### config.mk
export PLATFORM = ihp-sg13g2
export DESIGN_NAME = data_mem_arbiter
export DESIGN_NICKNAME = d
export VERILOG_FILES = /design/src/rtl/data_mem_arbiter.sv
export SDC_FILE = /design/constraint.sdc
export NUM_CORES = 1
export LEC_CHECK = 0
export BUFFER_PORTS_ARGS = -buffer_cell sg13g2_buf_2
export CAP_MARGIN = 5
export CORE_MARGIN = 17
export CORE_UTILIZATION = 44
export DETAILED_ROUTE_END_ITERATION = 16
export PLACE_DENSITY = 0.75
export SETUP_SLACK_MARGIN = 0.15
export SLEW_MARGIN = 0
export SYNTH_ARGS = -nofsm -noshare
export SYNTH_HDL_FRONTEND = slang
export SYNTH_SLANG_ARGS = --single-unit
### constraint.sdc
create_clock -name clock -period 2.1 [get_ports clock]
set_clock_uncertainty 0.2 [all_clocks]
set_input_delay 0.21 -clock clock [delete_from_list [all_inputs] [get_ports clock]]
set_output_delay 0.21 -clock clock [all_outputs]
set_load 0.05 [all_outputs]
### src/rtl/data_mem_arbiter.sv
// data_mem_arbiter
//   Shares the read and write ports of the data memory between NREQ
//   requesters. Arbitration is round-robin, with one transaction in flight at
//   a time. A requester that holds lock and req through its ack keeps the
//   grant and goes straight into its next access.
//
// Ports
//   clock, reset         system clock, asynchronous active-low reset
//   req/lock/we          per-requester request, keep-grant and write select
//   addr/wdata           flattened per-requester address / write data
//   gnt/ack              one-hot owner and one-cycle completion pulse
//   rdata                last captured read result
//   busy                 arbiter is not idle
//   mem_rd_addr/data     memory read port
//   mem_wr_addr/data/en  memory write port
//
// state    | meaning
// ---------+----------------------------------------------------------
// ST_IDLE  | no owner; pick the next requester round-robin
// ST_ISSUE | drive the latched access onto the memory port for one cycle
// ST_WAIT  | read in flight; count down the remaining memory latency
// ST_ACK   | pulse ack to the owner; re-issue if it is locked
module data_mem_arbiter #(
  parameter int NREQ       = 3,
  parameter int AW         = 9,
  parameter int DW         = 32,
  parameter int RD_LATENCY = 1
) (
  input  logic               clock,
  input  logic               reset,
  input  logic [NREQ-1:0]    req,
  input  logic [NREQ-1:0]    lock,
  input  logic [NREQ-1:0]    we,
  input  logic [NREQ*AW-1:0] addr,
  input  logic [NREQ*DW-1:0] wdata,
  output logic [NREQ-1:0]    gnt,
  output logic [NREQ-1:0]    ack,
  output logic [DW-1:0]      rdata,
  output logic               busy,
  output logic [AW-1:0]      mem_rd_addr,
  input  logic [DW-1:0]      mem_rd_data,
  output logic [AW-1:0]      mem_wr_addr,
  output logic [DW-1:0]      mem_wr_data,
  output logic               mem_wr_enable
);

  localparam int IW = (NREQ > 1) ? $clog2(NREQ) : 1;
  localparam int CW = 3;

  typedef enum logic [1:0] {
    ST_IDLE  = 2'd0,
    ST_ISSUE = 2'd1,
    ST_WAIT  = 2'd2,
    ST_ACK   = 2'd3
  } state_t;

  state_t          state_q, state_d;
  logic [IW-1:0]   owner_q, owner_d;
  logic [IW-1:0]   ptr_q, ptr_d;
  logic            we_q, we_d;
  logic [CW-1:0]   cnt_q, cnt_d;
  logic [NREQ-1:0] gnt_q, gnt_d;
  logic [NREQ-1:0] ack_q, ack_d;
  logic [DW-1:0]   rdata_q, rdata_d;
  logic            busy_q, busy_d;
  logic [AW-1:0]   mem_rd_addr_q, mem_rd_addr_d;
  logic [AW-1:0]   mem_wr_addr_q, mem_wr_addr_d;
  logic [DW-1:0]   mem_wr_data_q, mem_wr_data_d;
  logic            mem_wr_enable_q, mem_wr_enable_d;

  logic            win_found;
  logic [IW-1:0]   win_idx;
  logic [IW-1:0]   cand;
  logic            grant_go;
  logic [IW-1:0]   grant_idx;
  logic [AW-1:0]   grant_addr;
  logic [DW-1:0]   grant_wdata;

  // Round-robin scan starting just after the last owner, wrapping at NREQ.
  always_comb begin
    win_found = 1'b0;
    win_idx   = '0;
    cand      = ptr_q;
    for (int k = 0; k < NREQ; k++) begin
      cand = (cand == IW'(NREQ - 1)) ? '0 : cand + IW'(1);
      if (!win_found && req[cand]) begin
        win_found = 1'b1;
        win_idx   = cand;
      end
    end
  end

  always_comb begin
    state_d         = state_q;
    owner_d         = owner_q;
    ptr_d           = ptr_q;
    we_d            = we_q;
    cnt_d           = cnt_q;
    gnt_d           = gnt_q;
    ack_d           = '0;
    rdata_d         = rdata_q;
    mem_rd_addr_d   = mem_rd_addr_q;
    mem_wr_addr_d   = mem_wr_addr_q;
    mem_wr_data_d   = mem_wr_data_q;
    mem_wr_enable_d = 1'b0;
    grant_go        = 1'b0;
    grant_idx       = owner_q;

    case (state_q)
      ST_IDLE: begin
        if (win_found) begin
          grant_go  = 1'b1;
          grant_idx = win_idx;
          ptr_d     = win_idx;
        end
      end
      ST_ISSUE: begin
        if (we_q) begin
          state_d = ST_ACK;
          ack_d   = gnt_q;
        end else if (RD_LATENCY == 1) begin
          rdata_d = mem_rd_data;
          state_d = ST_ACK;
          ack_d   = gnt_q;
        end else begin
          cnt_d   = CW'(RD_LATENCY - 1);
          state_d = ST_WAIT;
        end
      end
      ST_WAIT: begin
        if (cnt_q <= CW'(1)) begin
          rdata_d = mem_rd_data;
          state_d = ST_ACK;
          ack_d   = gnt_q;
        end else begin
          cnt_d = cnt_q - CW'(1);
        end
      end
      ST_ACK: begin
        // A locked owner skips IDLE so no other requester can slip in.
        if (lock[owner_q] && req[owner_q]) begin
          grant_go  = 1'b1;
          grant_idx = owner_q;
        end else begin
          gnt_d   = '0;
          state_d = ST_IDLE;
        end
      end
      default: begin
        gnt_d   = '0;
        state_d = ST_IDLE;
      end
    endcase

    // The memory port registers double as the latched request: address and
    // data are placed on the port at grant so they are stable through ISSUE.
    grant_addr  = AW'(addr >> (int'(grant_idx) * AW));
    grant_wdata = DW'(wdata >> (int'(grant_idx) * DW));
    if (grant_go) begin
      owner_d = grant_idx;
      we_d    = we[grant_idx];
      gnt_d   = NREQ'(1) << grant_idx;
      state_d = ST_ISSUE;
      if (we[grant_idx]) begin
        mem_wr_enable_d = 1'b1;
        mem_wr_addr_d   = grant_addr;
        mem_wr_data_d   = grant_wdata;
      end else begin
        mem_rd_addr_d = grant_addr;
      end
    end

    busy_d = (state_d != ST_IDLE);
  end

  always_ff @(posedge clock or negedge reset) begin
    if (!reset) begin
      state_q         <= ST_IDLE;
      owner_q         <= '0;
      ptr_q           <= IW'(NREQ - 1);
      we_q            <= 1'b0;
      cnt_q           <= '0;
      gnt_q           <= '0;
      ack_q           <= '0;
      rdata_q         <= '0;
      busy_q          <= 1'b0;
      mem_rd_addr_q   <= '0;
      mem_wr_addr_q   <= '0;
      mem_wr_data_q   <= '0;
      mem_wr_enable_q <= 1'b0;
    end else begin
      state_q         <= state_d;
      owner_q         <= owner_d;
      ptr_q           <= ptr_d;
      we_q            <= we_d;
      cnt_q           <= cnt_d;
      gnt_q           <= gnt_d;
      ack_q           <= ack_d;
      rdata_q         <= rdata_d;
      busy_q          <= busy_d;
      mem_rd_addr_q   <= mem_rd_addr_d;
      mem_wr_addr_q   <= mem_wr_addr_d;
      mem_wr_data_q   <= mem_wr_data_d;
      mem_wr_enable_q <= mem_wr_enable_d;
    end
  end

  assign gnt           = gnt_q;
  assign ack           = ack_q;
  assign rdata         = rdata_q;
  assign busy          = busy_q;
  assign mem_rd_addr   = mem_rd_addr_q;
  assign mem_wr_addr   = mem_wr_addr_q;
  assign mem_wr_data   = mem_wr_data_q;
  assign mem_wr_enable = mem_wr_enable_q;

endmodule

# After elaboration in Yosys (flattened, before gate mapping)
# Cells that the tools add are included.
dict set report word_totals {
  ff_bits 100
  out_inout_bits 90
  inputBits 166
}
dict set report op_classes {
  magnitude_cmp 6
  n_shift 3
  multipliers 1
  reduce_logical 15
  n_mux 40
  add_sub_neg 4
  eq_ne 9
  bitwise_logic 2
}
# cell count
set op_table {}
lappend op_table {{$shr A96 B7 Y32} 1}
lappend op_table {{$mux W32} 2}
lappend op_table {{$pmux W32 S2} 1}
lappend op_table {{$shr A27 B6 Y9} 1}
lappend op_table {{$mux W2} 11}
lappend op_table {{$lt A2 B3 Y1 const B} 5}
lappend op_table {{$mux W1} 13}
lappend op_table {{$bmux W1 S2} 6}
lappend op_table {{$mux W3} 4}
lappend op_table {{$eq A2 B2 Y1 const B} 5}
lappend op_table {{$reduce_and A2 Y1} 5}
lappend op_table {{$add A2 B1 Y2 const B} 3}
lappend op_table {{$mul A2 B4 Y6 const B} 1}
lappend op_table {{$ne A2 B2 Y1 const B} 3}
lappend op_table {{$pmux W2 S3} 1}
lappend op_table {{$pmux W3 S2} 1}
lappend op_table {{$reduce_bool A2 Y1} 3}
lappend op_table {{$le A3 B1 Y1 const B} 1}
lappend op_table {{$logic_and A1 B1 Y1} 3}
lappend op_table {{$reduce_and A3 Y1} 1}
lappend op_table {{$shl A1 B2 Y3 const A} 1}
lappend op_table {{$sub A3 B1 Y3 const B} 1}
lappend op_table {{$eq A2 B1 Y1 const B} 1}
lappend op_table {{$logic_not A1 Y1} 2}
lappend op_table {{other kinds (3)} 4}

# Logic depth before layout (Yosys ltp)
# Gate-level depths: netlist of the first run.
dict set report depth {
  depth_word 17
  mapped_depth 11
}

# Worst setup path before layout of the first run
# OpenSTA, ideal clock, no wires.
dict set report synth_path {
  path_type {input to register}
  from {input port req[1]}
  to {register mem_wr_addr_q[8], in the netlist mem_wr_addr[8]}
  required_time_ns 1.777
  path_slack_ns 0.543
  n_path_buf 4
  arrival_time_ns 1.233
  stages 11
  cell_sequence {buf_4 > nor2_1 > o21ai_1 > a21o_1 > buf_8 > inv_8 > nand3_1 > a21oi_2 > buf_8 > buf_16 > mux2_1}
}
dict set report synth_between {
  elab_chain_cells 14
  word_cells_on_any_way 29
}
# element line
set synth_rtl {}
lappend synth_rtl {{start: declaration} 31} ;# input logic [NREQ-1:0] req,
lappend synth_rtl {{parallel branches: the longest is 14 deep, another holds $mul A2 B4 Y6} -}
lappend synth_rtl {{end signal: assignment} 202} ;# mem_wr_addr_q <= mem_wr_addr_d;
lappend synth_rtl {{end: declaration} 67} ;# logic [AW-1:0] mem_wr_addr_q, mem_wr_addr_d;
# Parallel ways; which one is timed is not known. The select of a mux whose other input is x is not followed.
# A chain may end at the register's enable or synchronous reset.

# Worst setup path in the final report of the first run
dict set report layout_path {
  from {register state_q[0]}
  to {register mem_wr_data_q[7], in the netlist mem_wr_data[7]}
}
dict set report layout_between {
  elab_chain_cells 5
  word_cells_on_any_way 8
}
# element line
set layout_rtl {}
lappend layout_rtl {{start: declaration} 57} ;# state_t state_q, state_d;
lappend layout_rtl {{start signal: assignment} 192} ;# state_q <= state_d;
lappend layout_rtl {{parallel branches: the longest is 5 deep, another holds $shr A96 B7 Y32} -}
lappend layout_rtl {{end signal: assignment} 203} ;# mem_wr_data_q <= mem_wr_data_d;
lappend layout_rtl {{end: declaration} 68} ;# logic [DW-1:0] mem_wr_data_q, mem_wr_data_d;
# Parallel ways; which one is timed is not known. The select of a mux whose other input is x is not followed.

==> results.cfg, run 1 <==
[status]
status = complete, but fails checks
violations = fanout limit

[flow_run]
maxCapViolCount = 0

[placement]
io_buffers = 255
dp_hpwl_microns = 18900
place_congestion = 0.648
post-place-ws_ns = 0.148
dpl_cell_area_sq_um = 11700

[worst_setup_path]
critPathMaxStageDelay_ns = 0.22
criticalPathCategory = flop to flop
start_kind = flop
critPathRequiredTime_ns = 2.07
cp_top_family = compound AO/OA/AOI/OAI gates
worstPathCellList = or2_1 > o21ai_1 > a21o_2 > buf_4 > buf_2 > buf_2 > mux2_1 > a21o_1 > mux2_1
reg2reg_slack_ns = 0.24
cp-end-kind = flop
path_buf_inv = 3
critPathMaxFanout = 8
cp_slowest_cell = dfrbpq_1
crit_arrival_ns = 1.82

[clock_network]
cts_sinks = 100
htreeDepth = 4
cts_tree = built
cts_made_buffers = 17
path_clk_slew_ns = 0.03
clk_latency_ns = 0.29
clockBufferDepth = 2
root_buffer = buf_8

[pwr]
intPower_mw = 7.28
power.share.clock_pct = 15.6
power_leakage_nw = 609
vdd_drop_max_uv = 6910
p_per_area_nw_per_um2 = 843
pwr-share-comb_pct = 46.6
switching_share_pct = 34.4
p_seq_share_pct = 37.8
p_total_mw = 11.1
switchingPower_mw = 3.81

[route]
drcViolationCount = 0
vias_per_cell = 5.79
firstDrtPassIters = 4
wl_metal2_microns = 12400
vias = 4429
drt_wl_total_microns = 24400
wl_metal3_microns = 11500
postRouteAntennaNets = 0
dr_wl_metal4_microns = 475
dr.max_layer_used = Metal4
drtIter0Drc = 241
wire_per_inst_microns = 32.0

[cells_and_area]
drive_above_1_share_pct = 38.6
post-route-cell-area_sq_um = 13200
fill_cells = 990
area_growth_pct = 39.8
diodes = 0
nNetsFinal = 921

[die]
die-width_microns = 180
pin_count = 256
start_util_pct = 44.9
rows = 38
die-area_sq_um = 32500
taps = 0
core_region_area_sq_um = 21000
dieHeight_microns = 180

[global_route]
grt_pass1_vias = 4833
antenna_found_initial = 0
grt_overflow = 0
grt_max_degree = 17
grt_usage_pct = 9.79
grt_pass1_wl_microns = 36000

[sta]
drv_fanout = 1
post-route-period-util_pct = 88.4
tns_ns = 0
relSlewSlack_pct = 89.4
rsz0062_at_grt = yes
finalSetupViolations = 0
min_period_ns = 1.86
fmax_mhz = 539
setup_ws_ns = 0.244
finalMaxSlewViolations = 0
worstMarginPinSlew_ns = 0.265
worst_hold_slack_ns = 0.0573
hold_violations = 0

[synth]
syn-num-nets = 582
synth_top_area_share_pct = 52.0
synth_area_leaders = dfrbpq_1, mux2_1, a21o_1, and3_1, buf_16
yosys.area.top_type = dfrbpq_1
synth_area_sq_um = 9410
syn_inst = 416
avgSynthCellArea_sq_um = 22.6
synth_cell_types = 28
ys_seq_area_share_pct = 52.0
yosys_warnings = 1
synth-seq-cells = 100

[worst_hold_path]
hold_class = primary input to flop
-- cell usage after synthesis, drive strengths merged --
cell    instances
a21o           45
a21oi          11
a221oi          2
a22oi           2
and2            5
and3           43
buf            32
dfrbpq        100
inv             8
mux2          124
nand2           8
nand2b          4
nand3           2
nor2           10
nor2b           7
nor3            1
o21ai           7
or2             2
or3             1
xor2            2
-- power by group through the flow --
stage	registers, mW	clock network, mW	logic, mW
final	4.19	1.73	5.17
after global routing	4.27	1.82	5.47
after floorplan	5.45	0	2.58
after CTS	4.19	1.76	5.10
after global placement	4.18	0	4.94
after detailed placement	4.20	0	5.02
-- final cells by class --
type	count	area (sq um)	share of cell area, %
inverters	8	58.1	0.441
repair buffers	352	3410	25.9
multi-input cells	276	3980	30.2
clock inverters	12	65.3	0.496
clock buffers	17	749	5.69
flip-flops and latches	100	4900	37.2
-- cells in the final DEF, fill, tap and decap left out, drive strengths merged, types with 4 or more instances in the layout --
cell type / count
nand2: 8
and3: 43
nor2b: 7
dfrbpq: 100
a21oi: 11
and2: 5
mux2: 124
nand2b: 4
inv: 20
o21ai: 7
nor2: 10
a21o: 45
buf: 334
dlygate4sd3: 35
-- tightest hold or removal path, cell delays in order --
cell and delay (ns):
buf_2 0.06, and3_1 0.07, a21o_1 0.08, mux2_1 0.10
-- path summary, 6_finish.rpt --
path                                       from                           to  cells past startpoint
hold / removal                        wdata[59]  mem_wr_data[27]$_DFFE_PN0P_                      4
hold reg to reg              gnt[0]$_DFFE_PN0P_             ack[0]$_DFF_PN0_                      1
setup / recovery           state_q[0]$_DFF_PN0_   mem_wr_data[7]$_DFFE_PN0P_                      9
max in group asynchronous                 reset   mem_wr_addr[2]$_DFFE_PN0P_                      4
min in group asynchronous                 reset  mem_wr_data[10]$_DFFE_PN0P_                      2
setup reg to reg           state_q[0]$_DFF_PN0_   mem_wr_data[7]$_DFFE_PN0P_                      9
-- metrics by stage --
stage,util [%],std cells
floorplan,-,416
global placement,55.9,697
detailed placement,55.9,697
CTS,62.5,761
global route,62.8,765
finish,62.8,765
-- state kept, by name, indices dropped and copies added (netlist names) --
name / flops
ack: 3
busy: 1
cnt_q: 3
gnt: 3
mem_rd_addr: 9
mem_wr_addr: 9
mem_wr_data: 32
mem_wr_enable: 1
owner_q: 2
ptr_q: 2
rdata: 32
state_q: 2
we_q: 1
-- routing by layer --
metal	up-vias	track usage [%]
Metal1	2258	-
Metal2	2087	23.5
Metal3	84	16.3
Metal4	0	0.206
Metal5	-	0
-- cell families after synthesis --
family,after synthesis,synth area share [%]
muxes,124,23.9
DFF,100,52.0
xor gates and xnor gates,2,0.308
AOI/OAI and AO/OA,67,8.63
and+or+nand+nor,83,9.39
buffers and inverters,40,5.74
-- timing repair --
action | CTS | global route
setup buffers | 0 | 4
hold buffers | 35 | 0
endpoints found under the setup margin | 8 | 41
resized for setup | 1 | 6
endpoints found under the hold margin | 34 | 0
pin swaps | 0 | 1
Power figures use the tool's default switching activity.
==> run 2, diff against run 1 <==
--- a/config.mk
+++ b/config.mk
@@ -5,14 +5,15 @@
 export SDC_FILE = /design/constraint.sdc
 export NUM_CORES = 1
 export LEC_CHECK = 0
+export ABC_AREA = 1
 export BUFFER_PORTS_ARGS = -buffer_cell sg13g2_buf_2
 export CAP_MARGIN = 5
 export CORE_MARGIN = 17
 export CORE_UTILIZATION = 44
+export CTS_CLUSTER_DIAMETER = 50
 export DETAILED_ROUTE_END_ITERATION = 16
-export PLACE_DENSITY = 0.75
+export PLACE_DENSITY = 0.74
 export SETUP_SLACK_MARGIN = 0.15
-export SLEW_MARGIN = 0
 export SYNTH_ARGS = -nofsm -noshare
 export SYNTH_HDL_FRONTEND = slang
 export SYNTH_SLANG_ARGS = --single-unit
==> run 2 against run 1 <==
Against the previous run: the flow still finishes with violations (fanout limit); non-clock buffer count increased by 47; fmax shrank 5.6%; area after synthesis increased by 2.4%; critical path depth up 6; sequential cell count stayed put; synthesized cell count rose by 40%; total power increased by 1.5%; via count is 22% higher; routed wire length rose by 11%; critical path type unchanged; highest routed layer is now Metal5.
==> results.cfg, run 2 <==
[status]
status = complete, but fails checks
violations = fanout limit

[worst_setup_path]
cp_common_cell = nand2_2
setup.worst_path.start = ptr_q[1]$_DFFE_PN1P_
critPathMaxFanout = 8
critPathRequiredTime_ns = 2.07
cp_slowest_cell = dfrbpq_2
start_kind = flop
timing.rr.start = ptr_q[1]$_DFFE_PN1P_
crit_arrival_ns = 1.94
critPathMaxStageDelay_ns = 0.23
cp-end-kind = flop
criticalPathCategory = flop to flop
worstPathCellList = buf_8 > inv_8 > nand2_1 > nand3_1 > nand2b_2 > a21oi_2 > nand2b_2 > nor2_2 > nand2_2 > nand3_1 > nand2_2 > buf_8 > buf_2 > nand2_2 > nand2_2

[cells_and_area]
area_growth_pct = 45.4
drive_above_1_share_pct = 42.9
fin_util_pct = 66.2
nNetsFinal = 1130
diodes = 0
layout_common_cells = buf_2, nand2_1, nand3_1, dfrbpq_1, nand2_2
seq_area_sq_um = 4900
fill_cells = 999
multi_input_area_sq_um = 4110
layout_commonest_cell = buf_2

[flow_run]
maxCapViolCount = 0

[sta]
fmax_mhz = 508
hold_violations = 0
setup_ws_ns = 0.133
rsz0062_at_grt = yes
finalSetupViolations = 0
relSlewSlack_pct = 90.3
min_period_ns = 1.97
post-route-period-util_pct = 93.7
worstMarginPinSlew_ns = 0.243
drv_fanout = 1
finalMaxSlewViolations = 0

[synth]
yosys_warnings = 1
synth_area_sq_um = 9650
synth_top_area_share_pct = 50.8
synth_compound_area_share_pct = 1.47
syn_inst = 584
synth_flop_cell = dfrbpq_1
synthSimpleGateAreaFrac_pct = 34.4
synth-xor-area-share_pct = 0.301
synthMuxAreaShare_pct = 6.02
yosysMostFrequentCell = nand2_1
yosys.area.top_type = dfrbpq_1
ys_seq_area_share_pct = 50.8
avgSynthCellArea_sq_um = 16.5
synth_comb_area_leader = simple AND/OR/NAND/NOR gates
syn-num-nets = 750
synth-seq-cells = 100
synth_area_leaders = dfrbpq_1, nand2_1, nand3_1, nand2_2, mux2_1
synth_cell_types = 26
netlist_top_cells_count = nand2_1, nand3_1, dfrbpq_1

[clock_network]
clockBufferDepth = 2
cts_sinks = 100
root_buffer = buf_8
clk_latency_ns = 0.29
cts_tree = built
htreeDepth = 4
cts_made_buffers = 17
path_clk_slew_ns = 0.03

[placement]
dp_hpwl_microns = 21000
post-place-ws_ns = -0.0465
io_buffers = 255
place_congestion = 0.635

[pwr]
vdd_drop_max_uv = 14300
intPower_mw = 7.01
switchingPower_mw = 4.26
power_leakage_nw = 576
switching_share_pct = 37.8
pwr-share-comb_pct = 48.6
p_per_area_nw_per_um2 = 803
p_seq_share_pct = 36.1
power.share.clock_pct = 15.3

[die]
die-area_sq_um = 33100
pin_count = 256
start_util_pct = 45.6
core_region_area_sq_um = 21200
rows = 38
dieHeight_microns = 182
die-width_microns = 182
taps = 0

[route]
postRouteAntennaNets = 0
vias = 5393
vias_per_cell = 5.54
drt_wl_total_microns = 27200
wire_per_inst_microns = 27.9
drcViolationCount = 0
drtIter0Drc = 370
firstDrtPassIters = 5

[worst_hold_path]
hold_class = primary input to flop
worstHoldStart = wdata[78]

[global_route]
grt_usage_pct = 10.8
grt_max_degree = 17
grt_overflow = 0
antenna_found_initial = 0
grt_pass1_vias = 5552
grt_pass1_wl_microns = 40400
-- run 2: changes by cell type after synthesis, moves of 5 or more --
| cell | before | now |
|---|---|---|
| mux2_1 | 124 | 32 |
| nor2b_1 | 7 | 0 |
| buf_1 | 8 | 14 |
| nand2_2 | 0 | 83 |
| and2_1 | 5 | 0 |
| nand2_1 | 8 | 155 |
| nand3_1 | 2 | 117 |
| and3_1 | 43 | 0 |
| inv_1 | 6 | 18 |
| a21o_1 | 45 | 1 |
-- run 2: what timing repair did --
item | in CTS | in global routing
hold buffers | 44 | 0
setup buffers | 6 | 18
pin swaps | 2 | 22
gates resized for setup | 11 | 43
setup endpoints to repair | 50 | 77
hold endpoints to repair | 42 | 0
-- run 2: path summary, 6_finish.rpt --
| check | cells past startpoint | slack (ns) | to |
|---|---|---|---|
| worst min register to register | 2 | 0.08 | cnt_q[2]$_DFFE_PN0P_ |
| max in group asynchronous | 4 | 1.15 | rdata[14]$_DFFE_PN0P_ |
| worst min-delay path | 5 | 0.02 | mem_wr_data[14]$_DFFE_PN0P_ |
| worst max-delay path | 15 | 0.13 | mem_wr_data[19]$_DFFE_PN0P_ |
| worst max register to register | 15 | 0.13 | mem_wr_data[19]$_DFFE_PN0P_ |
| min in group asynchronous | 2 | 0.10 | mem_rd_addr[3]$_DFFE_PN0P_ |
-- run 2: kinds of logic (layout without fill, tap and decap cells) --
family          count (synthesis)  in the layout
simple gates                  378            378
compound gates                 14             14
xor+xnor                        2              2
buf+inv                        58            448
flops                         100            100
mux                            32             32
-- run 2: routing by layer --
layer	vias to the layer above	global-route usage [%]	routed length (microns)	share of wire, %
Metal3	177	17.6	12500	46
Metal4	10	0.324	949	3.5
Metal2	2450	26.1	13700	50
Metal1	2756	-	-	-
Metal5	-	0	43	0.16
-- run 2: power by group through the flow --
stage,logic (mW),registers (mW),clock network (mW)
floorplan,2.50,5.23,0
global placement,4.86,4.05,0
detailed placement,4.96,4.08,0
global route,5.89,4.13,1.82
CTS,5.12,4.06,1.76
finish,5.47,4.07,1.72
-- run 2: final cells by class --
type                    count  area share [%]
flip-flops and latches    100            35.0
multi-input cells         426            29.3
repair buffers            399            29.0
clock buffers              17            5.34
inverters                  20           0.893
clock inverters            12           0.466
-- run 2: stage by stage --
step	hold WS, ns	setup TNS [ns]	instances	instance area (sq um)	total power [mW]
6_report	0.0166	0	974	14000	11.3
5_1_grt	0.00996	0	974	14000	11.8
4_1_cts	0.000271	0	956	13700	10.9
3_5_place_dp	0.0735	-0.564	877	12000	9.04
3_3_place_gp	0.0615	0	877	12000	8.91
2_1_floorplan	0.0490	0	584	9650	7.73
-- run 2: worst max-delay path: cells and delay by family (launching register included) --
kind            cells  cell delay, ns
compound gates      1            0.09
flops               1            0.23
buf+inv             4            0.34
simple gates       10            1.01
==> run 3, diff against run 2 <==
--- a/config.mk
+++ b/config.mk
@@ -13,6 +13,7 @@
 export CTS_CLUSTER_DIAMETER = 50
 export DETAILED_ROUTE_END_ITERATION = 16
 export PLACE_DENSITY = 0.74
+export RECOVER_POWER = 100
 export SETUP_SLACK_MARGIN = 0.15
 export SYNTH_ARGS = -nofsm -noshare
 export SYNTH_HDL_FRONTEND = slang
==> run 3 against run 2 <==
Against the previous run: the flow still finishes with violations (fanout limit); sequential share of layout area increased by 0.48 points; clock power about the same; cell count is the same; core utilization shrank 0.90 points; worst setup slack gained 0.0063 ns; routed wire length decreased by 0.57%; combinational power shrank 4%; global-route usage did not move; fmax up 0.32%; via count up 0.43%; sequential power hardly changed; worst hold slack worse by 0.0026 ns; critical path type unchanged.
==> results.cfg, run 3 (synthesis gave the netlist of run 2 again) <==
[die]
pin_count = 256
die-width_microns = 182
dieHeight_microns = 182
start_util_pct = 45.6
taps = 0
core_region_area_sq_um = 21200
die-area_sq_um = 33100
rows = 38

[route]
drcViolationCount = 0
drt_wl_total_microns = 27000
postRouteAntennaNets = 0
firstDrtPassIters = 4
drtIter0Drc = 347
vias_per_cell = 5.56
vias = 5416
wire_per_inst_microns = 27.7

[global_route]
grtUsagemetal3_pct = 17.6
grtUsagemetal2_pct = 26.1
grt_pass1_vias = 5552
grt_pass1_wl_microns = 40400
grt_usage_pct = 10.8
grt_overflow = 0
grt_max_degree = 17
antenna_found_initial = 0
use_metal4_pct = 0.324
grt.busiest_layer = Metal2

[placement]
dp_hpwl_microns = 21000
dpl_cell_area_sq_um = 12000
io_buffers = 255
place_congestion = 0.635

[sta]
rsz0062_at_grt = yes
finalSetupViolations = 0
worstMarginPinSlew_ns = 0.257
worst_hold_slack_ns = 0.0140
finalMaxSlewViolations = 0
relSlewSlack_pct = 89.8
post-route-period-util_pct = 93.4
min_period_ns = 1.96
hold_violations = 0
drv_fanout = 1
fmax_mhz = 510
tns_ns = 0

[pwr]
p_per_area_nw_per_um2 = 799
intPower_mw = 6.81
switchingPower_mw = 4.24
switching_share_pct = 38.3
p_total_mw = 11.1
pwr-share-comb_pct = 47.7
vdd_drop_max_uv = 14000
p_seq_share_pct = 36.7
power.share.clock_pct = 15.6
power_leakage_nw = 574

[cells_and_area]
diodes = 0
layout_commonest_cell = buf_2
post-route-cell-area_sq_um = 13800
multi_input_area_sq_um = 4110
fill_cells = 1060
area_growth_pct = 43.4
layout_common_cells = buf_2, buf_1, nand2_1, nand3_1, dfrbpq_1
drive_above_1_share_pct = 33.1
seq_area_sq_um = 4900
nNetsFinal = 1130

[clock_network]
cts_sinks = 100
clk_latency_ns = 0.29
path_clk_slew_ns = 0.03
clockBufferDepth = 2
cts_tree = built
cts_made_buffers = 17
root_buffer = buf_8
htreeDepth = 4

[worst_hold_path]
hold_class = primary input to flop
worstHoldStart = wdata[56]
holdPathStages = 5
hold_end = mem_wr_data[24]$_DFFE_PN0P_

[worst_setup_path]
timing.rr.start = ptr_q[1]$_DFFE_PN1P_
reg2reg_slack_ns = 0.14
criticalPathCategory = flop to flop
reg2regPathDepth = 17
cp-end-kind = flop
start_kind = flop
crit_arrival_ns = 1.94
critPathMaxFanout = 8
critPathRequiredTime_ns = 2.08
reg2reg_to = mem_wr_data[19]$_DFFE_PN0P_

[flow_run]
maxCapViolCount = 0

[status]
status = complete, but fails checks
violations = fanout limit
run 3: how the worst max path moves through the flow:
stage | startpoint | end | slack (ns) | depth (start not counted)
floorplan | ptr_q[1]$_DFFE_PN1P_ | mem_wr_data[13]$_DFFE_PN0P_ | 0.30 | 19
global placement | ptr_q[1]$_DFFE_PN1P_ | mem_wr_data[28]$_DFFE_PN0P_ | 0.13 | 14
detailed placement | ptr_q[1]$_DFFE_PN1P_ | mem_wr_data[28]$_DFFE_PN0P_ | -0.05 | 15
CTS | ptr_q[1]$_DFFE_PN1P_ | mem_wr_data[25]$_DFFE_PN0P_ | 0.17 | 17
global route | ptr_q[1]$_DFFE_PN1P_ | mem_wr_data[17]$_DFFE_PN0P_ | 0.02 | 15
finish | ptr_q[1]$_DFFE_PN1P_ | mem_wr_data[19]$_DFFE_PN0P_ | 0.14 | 17
run 3: power groups by stage:
stage	sequential, mW	combinational (mW)	clock (mW)
after floorplan	5.23	2.50	0
after global placement	4.05	4.86	0
after detailed placement	4.08	4.96	0
after CTS	4.06	5.12	1.76
after global routing	4.11	5.69	1.82
final	4.06	5.27	1.72
run 3: final cells by class:
| cell class | instances | area share, % |
|---|---|---|
| Clock inverter | 12 | 0.472 |
| Clock buffer | 17 | 5.42 |
| Inverter | 20 | 0.905 |
| Multi-Input combinational cell | 426 | 29.7 |
| Sequential cell | 100 | 35.4 |
| Timing Repair Buffer | 399 | 28.1 |
run 3: routing by layer:
layer,vias to the layer above,wire length (microns)
Metal4,8,1070
Metal5,-,48
Metal1,2753,-
Metal3,189,12500
Metal2,2466,13400
run 3: worst max-delay path: stages, from the launching register on:
cell	delay, ns
dfrbpq_2	0.23
buf_8	0.10
inv_8	0.03
nand2_2	0.03
nand3_1	0.11
nor2_2	0.12
nand3_1	0.12
nand2_2	0.07
nand2_2	0.06
nand2b_2	0.06
nor2_2	0.07
nand2_2	0.05
nand3_1	0.19
nand2_2	0.11
buf_8	0.11
buf_2	0.10
nand2_2	0.05
nand2_2	0.04
run 3: repair_timing:
item,4_1_cts,5_1_grt
setup endpoints to repair,50,77
endpoints found under the hold margin,42,0
resized for setup,11,43
pin swaps,2,22
hold buffers,44,0
setup buffers,6,18
run 3: stage by stage:
stage	utilization, %	setup slack, ns	instances
5_1_grt	65.3	0.0219	974
3_5_place_dp	56.8	-0.0465	877
6_report	65.3	0.140	974
2_1_floorplan	-	0.304	584
3_3_place_gp	56.8	0.128	877
4_1_cts	64.5	0.169	956
